===== config.mk =====
export PLATFORM = ihp-sg13g2
export DESIGN_NAME = seg7_scan_driver
export DESIGN_NICKNAME = d
export VERILOG_FILES = /design/src/rtl/seg7_scan_driver.sv
export SDC_FILE = /design/constraint.sdc
export NUM_CORES = 1
export LEC_CHECK = 0
export BUFFER_PORTS_ARGS = -buffer_cell sg13g2_buf_2
export CAP_MARGIN = 25
export CORE_ASPECT_RATIO = 2
export CORE_UTILIZATION = 45
export DETAILED_ROUTE_END_ITERATION = 8
export PLACE_DENSITY = 0.65
export SLEW_MARGIN = 20
export SYNTH_ARGS = -nofsm -noshare
export SYNTH_HDL_FRONTEND = slang
export SYNTH_SLANG_ARGS = --single-unit

===== constraint.sdc =====
create_clock -name gclk -period 2.1 [get_ports gclk]
set_input_delay 0 -clock gclk [delete_from_list [all_inputs] [get_ports gclk]]
set_output_delay 0 -clock gclk [all_outputs]
set_load 0.05 [all_outputs]

===== src/rtl/seg7_scan_driver.sv =====
// seg7_scan_driver: tear-free 4-digit common-anode scan with dead-time and leading-zero blanking
module seg7_scan_driver #(
    parameter int DIV  = 50000,
    parameter int DEAD = 4
) (
    input  logic        gclk,
    input  logic        reset,
    input  logic [15:0] digits,
    input  logic [3:0]  dp,
    input  logic        lz_en,
    output logic [6:0]  seg,
    output logic        dp_n,
    output logic [3:0]  an,
    output logic        frame_start
);
    localparam int CW = $clog2(DIV);
    localparam logic [CW-1:0] LAST = CW'(DIV - 1);
    localparam logic [CW-1:0] DEAD_C = CW'(DEAD);

    logic          run;
    logic [CW-1:0] cnt, cnt_n;
    logic [1:0]    idx, idx_n;
    logic [15:0]   d_sh, d_nx;
    logic [3:0]    p_sh, p_nx;
    logic          lz_sh, lz_nx;
    logic          snap, b3, b2, b1, drive;
    logic [3:0]    blank, cur;
    logic [6:0]    code;

    function automatic logic [6:0] dec(input logic [3:0] v);
        case (v)
            4'd0: dec = 7'b1000000;
            4'd1: dec = 7'b1111001;
            4'd2: dec = 7'b0100100;
            4'd3: dec = 7'b0110000;
            4'd4: dec = 7'b0011001;
            4'd5: dec = 7'b0010010;
            4'd6: dec = 7'b0000010;
            4'd7: dec = 7'b1111000;
            4'd8: dec = 7'b0000000;
            4'd9: dec = 7'b0010000;
            default: dec = 7'b0111111;
        endcase
    endfunction

    // next scan position, frame snapshot and the pattern the coming cycle should show
    always_comb begin
        snap  = !run || (cnt == LAST && idx == 2'd3);
        cnt_n = (!run || cnt == LAST) ? '0 : cnt + 1'b1;
        idx_n = !run ? 2'd0 : (cnt == LAST ? idx + 2'd1 : idx);
        d_nx  = snap ? digits : d_sh;
        p_nx  = snap ? dp : p_sh;
        lz_nx = snap ? lz_en : lz_sh;
        b3    = lz_nx && d_nx[15:12] == 4'd0 && !p_nx[3];
        b2    = b3 && d_nx[11:8] == 4'd0 && !p_nx[2];
        b1    = b2 && d_nx[7:4] == 4'd0 && !p_nx[1];
        blank = {b3, b2, b1, 1'b0};
        cur   = d_nx[{idx_n, 2'b00} +: 4];
        code  = dec(cur);
        drive = cnt_n >= DEAD_C && !blank[idx_n];
    end

    // state and registered outputs; the first edge after reset starts frame 0
    always_ff @(posedge gclk or negedge reset) begin
        if (!reset) begin
            run         <= 1'b0;
            cnt         <= '0;
            idx         <= 2'd0;
            d_sh        <= '0;
            p_sh        <= '0;
            lz_sh       <= 1'b0;
            an          <= 4'hf;
            seg         <= 7'h7f;
            dp_n        <= 1'b1;
            frame_start <= 1'b0;
        end else begin
            run         <= 1'b1;
            cnt         <= cnt_n;
            idx         <= idx_n;
            d_sh        <= d_nx;
            p_sh        <= p_nx;
            lz_sh       <= lz_nx;
            an          <= drive ? ~(4'b0001 << idx_n) : 4'hf;
            seg         <= drive ? code : 7'h7f;
            dp_n        <= drive ? ~p_nx[idx_n] : 1'b1;
            frame_start <= snap;
        end
    end
endmodule


==> summary.txt, run 1 <==
Status: completed
Kind of start point of the critical path: flip-flop
Fillcell total: 653
CTS Buffer Depth: 2
CP Capture Type: flip-flop
Slowest cell delay on critical path: 0.26 ns
Synth unique cells: 34
Yosys warns: 1
Crit Path Category: reg2reg
Num rows: 39
Die ar.: 0.0206 mm^2
Count of final hold-check violations: 0
Tapcells: 0
Final max-slew violation count: 0
First-pass GRT wire length: 15.7 mm
Synth area leader: dfrbpq_1
Tmin final: 1.91 ns
Worst Setup Slack, final: 0.194 ns
DRT Pass-1 Iters: 4
Initial antenna violation count: 0
Setup violations, final: 0
Die Y: 186 um
Fin Setup TNS: 0 ns
CTS tree: done
Leak pwr: 0.350 uW
Tot Pwr: 2180 uW
Chip width: 111 um
Area share of the largest cell type after synthesis: 50.6%
IO buf count: 35
Least-Margin Pin Slew: 0.438 ns
H-tree levels: 3
Critical path arrival: 1.95 ns
Relative slew slack: 82.5%
Pre-CTS WS: 0.199 ns
Final antenna-violating net count: 0
Critical Path Fanout Max: 8
Final Cycle Share: 90.8%
Post-synthesis sequential area ratio: 50.6%
RSZ-0062 raised after global routing: false
Final nets: 393
Diodes inserted: 0
Vias in the first global route: 2334
Peak supply drop: 3.19 mV
Cell count after synthesis: 302
Cell Chain, Critical Path: and4_1 -> nand4_1 -> buf_1 -> o21ai_1 -> mux2_1 -> nand3_1 -> a21o_1 -> o21ai_1 -> buf_1 -> nor4_2
Yosys reg bits: 53
Mapped Nets: 325
Synth top area cells: dfrbpq_1 (51%), mux2_1 (7.8%), nor2_1 (3.8%)
Largest net degree at the start of global routing: 9
Top_reg_cell synth: dfrbpq_1
GR Util All Layers: 7.11%
Max Clk Rate: 525 MHz
Num CTS Buffers: 9
Via density: 6.29
DR DRC count: 0
Worst skew pair latency: 0.18 ns
Clk sinks: 53
Drt wl/cell: 26.5 um
Fraction of layout cells with a size suffix above 1: 15.9%
Max-fanout violation count: 0
Synth-to-Final Area Change: 13.8%
Total number of vias: 2332
Core area: 0.0110 mm^2
Initial core utilization: 46.5%
Netlist Area Pre-Place: 0.00513 mm^2
PwrDens: 374 mW/mm^2
Critical-path top delay cell: o21ai_1
WP data required: 2.14 ns
Worst-case clock skew: 0.00370 ns
Ports: 36
Detailed Route WL: 9.84 mm
Hpwl dp: 7.96 mm
RePlAce Congestion: 0.480
Global route overflow: 0
Avg Cell Area, Syn: 17.0 um^2
Clock transition at path regs: 0.03 ns
Max-Cap Viols: 0
Clock root cell: buf_8
DRT iter0 DRCs: 104
Worst min path class: in2reg
==> path summary, 6_finish.rpt <==
| kind | start | end | slack [ns] | depth (start not counted) |
|---|---|---|---|---|
| max in group asynchronous | reset | cnt[8]$_DFF_PN0_ | 1.47 | 3 |
| worst min-delay path | digits[15] | d_sh[15]$_DFF_PN0_ | 0.007 | 3 |
| worst max-delay path | cnt[8]$_DFF_PN0_ | seg[3]$_DFF_PN1_ | 0.19 | 10 |
| worst min register to register | d_sh[0]$_DFF_PN0_ | d_sh[0]$_DFF_PN0_ | 0.31 | 2 |
| worst max register to register | cnt[8]$_DFF_PN0_ | seg[3]$_DFF_PN1_ | 0.19 | 10 |
| min in group asynchronous | reset | p_sh[1]$_DFF_PN0_ | 0.06 | 1 |
==> registers in the layout, indices dropped and copies added, names as in the netlist <==
register     cells
an               4
cnt             16
d_sh            16
dp_n             1
frame_start      1
idx              2
lz_sh            1
p_sh             4
run              1
seg              7
==> synthesized netlist by cell type, types with 2 or more instances <==
cell type  count
buf_2          5
nand3b_1       3
a221oi_1       4
buf_1          8
a21o_1         3
a21oi_1       18
nor3_1        14
nand4_1        9
buf_4          4
nor3_2         2
nor4_2         2
xnor2_1        6
nor2_1        27
or2_1          3
nand3_1       13
mux2_1        22
and2_1         2
o21ai_1       18
xor2_1        11
nand2_1       25
dfrbpq_1      53
nor2b_1        6
inv_1         22
nand2b_1       4
nor4_1         4
a22oi_1        3
and4_1         4
==> worst max-delay path: cells and delay by family (launching register included) <==
family / cells / cell delay (ns)
and+or+nand+nor: 4 / 0.56
AOI/OAI and AO/OA: 3 / 0.43
buffers and inverters: 2 / 0.32
DFF: 1 / 0.23
muxes: 1 / 0.22
==> cell families after synthesis <==
kind of cell	share of synthesized area [%]
buffers and inverters	5.69
DFF	50.6
AOI/OAI and AO/OA	9.16
other	0.141
and+or+nand+nor	21.8
xor gates and xnor gates	4.81
muxes	7.78
==> cells in the final DEF, fill, tap and decap left out, types with 2 or more instances in the layout <==
master,count
buf_8,9
dlygate4sd3_1,3
xor2_1,11
and2_1,2
nor4_1,4
nand4_1,9
a22oi_1,3
nand2_1,25
mux2_1,22
nand2b_1,4
nand3_1,13
or2_1,3
nor4_2,2
nand3b_1,3
inv_1,25
xnor2_1,6
dfrbpq_1,53
nor3_1,14
buf_2,41
nor3_2,2
a21o_1,3
nor2_1,27
a221oi_1,4
o21ai_1,18
and4_1,4
buf_1,30
a21oi_1,18
nor2b_1,6
==> power by group <==
group	total, uW	switching [uW]	internal (uW)
Clock	558	238	319
Sequential	1440	23.5	1420
Combinational	183	102	81.3
Total	2180	363	1820
==> through the flow <==
| step | utilization, % | instances | instance area (um^2) | hold slack [ns] |
|---|---|---|---|---|
| after global routing | 52.9 | 371 | 5840 | 0.00169 |
| after CTS | 52.6 | 368 | 5800 | 0.00226 |
| after detailed placement | 50.2 | 354 | 5540 | 0.171 |
| final | 52.9 | 371 | 5840 | 0.00748 |
| after floorplan | - | 302 | 5130 | 0.0956 |
| after global placement | 50.2 | 354 | 5540 | 0.172 |
==> repair_timing <==
action | 4_1_cts | 5_1_grt
hold endpoints to repair | 2 | 1
hold buffers | 2 | 1
setup endpoints to repair | 0 | 2
gates resized for setup | 0 | 0
setup buffers | 0 | 2
==> layer usage <==
| metal | part of all wire [%] | GRT usage, % | up-vias | routed length (um) |
|---|---|---|---|---|
| Metal1 | - | - | 1219 | - |
| Metal2 | 61 | 22.1 | 1036 | 6000 |
| Metal4 | 5.6 | 0.190 | 0 | 549 |
| Metal3 | 33 | 8.16 | 77 | 3290 |
| Metal5 | 0 | 0 | - | 0 |
==> layout make-up <==
cell class              instances  area, um^2  area share [%]
tie cells                       1        7.26           0.124
multi-input cells             208        2240            38.3
clock inverters                 3        16.3           0.280
clock buffers                   9         212            3.64
flip-flops and latches         53        2600            44.5
inverters                      23         131            2.24
repair buffers                 74         639            10.9
No activity file was read; power rests on OpenSTA's default activity.
==> run 2, diff against run 1 <==
--- a/config.mk
+++ b/config.mk
@@ -8,6 +8,7 @@
 export BUFFER_PORTS_ARGS = -buffer_cell sg13g2_buf_2
 export CAP_MARGIN = 25
 export CORE_ASPECT_RATIO = 2
+export CORE_MARGIN = 20
 export CORE_UTILIZATION = 45
 export DETAILED_ROUTE_END_ITERATION = 8
 export PLACE_DENSITY = 0.65
==> summary.txt, run 2 (same netlist as run 1, synthesis figures left out) <==
Die Y: 191 um
Initial core utilization: 46.5%
Clock root cell: buf_8
Commonest non-fill, non-tap cell in the layout: dfrbpq_1
RePlAce Congestion: 0.513
Final max-slew violation count: 0
Fraction of layout cells with a size suffix above 1: 15.5%
Global route overflow: 0
Setup violations, final: 0
First-pass GRT wire length: 15.4 mm
Critical path arrival: 1.99 ns
CTS Buffer Depth: 2
WP data required: 2.13 ns
Tapcells: 0
IO buf count: 35
CP Capture Type: flip-flop
Count of final hold-check violations: 0
H-tree levels: 3
Post_cts resized: 0
DRT iter0 DRCs: 183
Most frequent cells in the layout: dfrbpq_1 (53), buf_2 (40), buf_1 (33)
Flop-to-flop setup slack: 0.14 ns
Leak pwr: 0.350 uW
CTS tree: done
Tot Pwr: 2180 uW
Relative slew slack: 83.3%
Max-Cap Viols: 0
Hold Crit Start: digits[12]
Synth-to-Final Area Change: 14.3%
Initial antenna violation count: 0
Clk sinks: 53
Ports: 36
Final antenna-violating net count: 0
Hold path cells: 2
Terminus of the critical flop-to-flop path: seg[3]$_DFF_PN1_
Vias in the first global route: 2311
PwrDens: 371 mW/mm^2
Least-Margin Pin Slew: 0.419 ns
Peak supply drop: 2.74 mV
Diodes inserted: 0
Detailed Route WL: 9.89 mm
Via density: 6.48
Worst-case clock skew: 0.00306 ns
FF-to-FF Start: cnt[10]$_DFF_PN0_
Crit path from: cnt[10]$_DFF_PN0_
Crit Path Category: reg2reg
Worst skew pair latency: 0.18 ns
Top Registers: cnt x16, d_sh x16, seg x7
Clock transition at path regs: 0.03 ns
Final Cycle Share: 93.2%
DRT Metal2 WL: 6.00 mm
Drt wl/cell: 26.4 um
Largest net degree at the start of global routing: 9
RSZ-0062 raised after global routing: false
Final nets: 396
Max Clk Rate: 511 MHz
Num CTS Buffers: 9
Die ar.: 0.0221 mm^2
Hpwl dp: 7.92 mm
Worst min path class: in2reg
Critical Path Fanout Max: 8
Num rows: 39
Status: completed
Metal4 Wirelength: 592 um
Fillcell total: 639
Max-fanout violation count: 0
Chip width: 116 um
DRT Pass-1 Iters: 4
DR DRC count: 0
Total number of vias: 2424
Kind of start point of the critical path: flip-flop
Tmin final: 1.96 ns
GR Util All Layers: 6.53%
Worst setup path end: seg[3]$_DFF_PN1_
DR WL Metal3: 3.29 mm
Core area: 0.0110 mm^2
Fin Setup TNS: 0 ns
FF-to-FF path depth: 9
==> run 2: changes by cell type in the layout (fill, tap and decap cells not counted), sizes merged <==
| cell | before | now |
|---|---|---|
| buf | 80 | 82 |
| dlygate4sd3 | 3 | 4 |
==> run 2: layout make-up <==
class	instances	area, um^2	area share, %
inverter	23	131	2.23
clock inverter	3	16.3	0.278
sequential	53	2600	44.3
timing repair buffer	77	668	11.4
clock buffer	9	212	3.62
multi-input combinational	208	2240	38.1
tie	1	7.26	0.124
==> run 2: where the power goes <==
part           internal [uW]  switching (uW)
sequential              1420            22.5
clock                    319             235
combinational           80.9             103
total                   1820             361
==> run 2: how the worst min path moves through the flow <==
stage / endpoint / slack [ns]
finish: d_sh[12]$_DFF_PN0_ / 0.02
CTS: d_sh[0]$_DFF_PN0_ / 0.005
floorplan: an[0]$_DFF_PN1_ / 0.1
global placement: d_sh[8]$_DFF_PN0_ / 0.17
detailed placement: d_sh[8]$_DFF_PN0_ / 0.18
global route: d_sh[12]$_DFF_PN0_ / 0.004
==> run 2: what timing repair did <==
item                                   in CTS  in global routing
endpoints found under the hold margin       4                  0
setup endpoints to repair                   0                  6
hold buffers                                4                  0
setup buffers                               0                  1
==> run 2: through the flow <==
stage               instances  utilization, %  area (um^2)  worst slack, ns  hold slack [ns]
detailed placement        357            50.4         5560            0.109            0.175
global route              374            53.1         5870          0.00623          0.00414
floorplan                 302               -         5130            0.510           0.0956
CTS                       373            53.1         5860           0.0996          0.00505
global placement          357            50.4         5560            0.140            0.169
finish                    374            53.1         5870            0.144           0.0207
==> run 2: worst max-delay path, cell delays in order, from the launching register on <==
cell and delay (ns):
dfrbpq_1 0.21, nor4_2 0.20, and4_1 0.26, buf_1 0.21, buf_1 0.13, a221oi_1 0.08, a221oi_1 0.30, and2_2 0.25
nor2_2 0.05, nor4_2 0.14
==> run 2: metal layers <==
layer / vias up / global-route usage [%] / share of wire [%]
Metal5: - / 0 / 0
Metal4: 0 / 0 / 6.0
Metal3: 101 / 7.51 / 33
Metal2: 1098 / 20.5 / 61
Metal1: 1225 / - / -
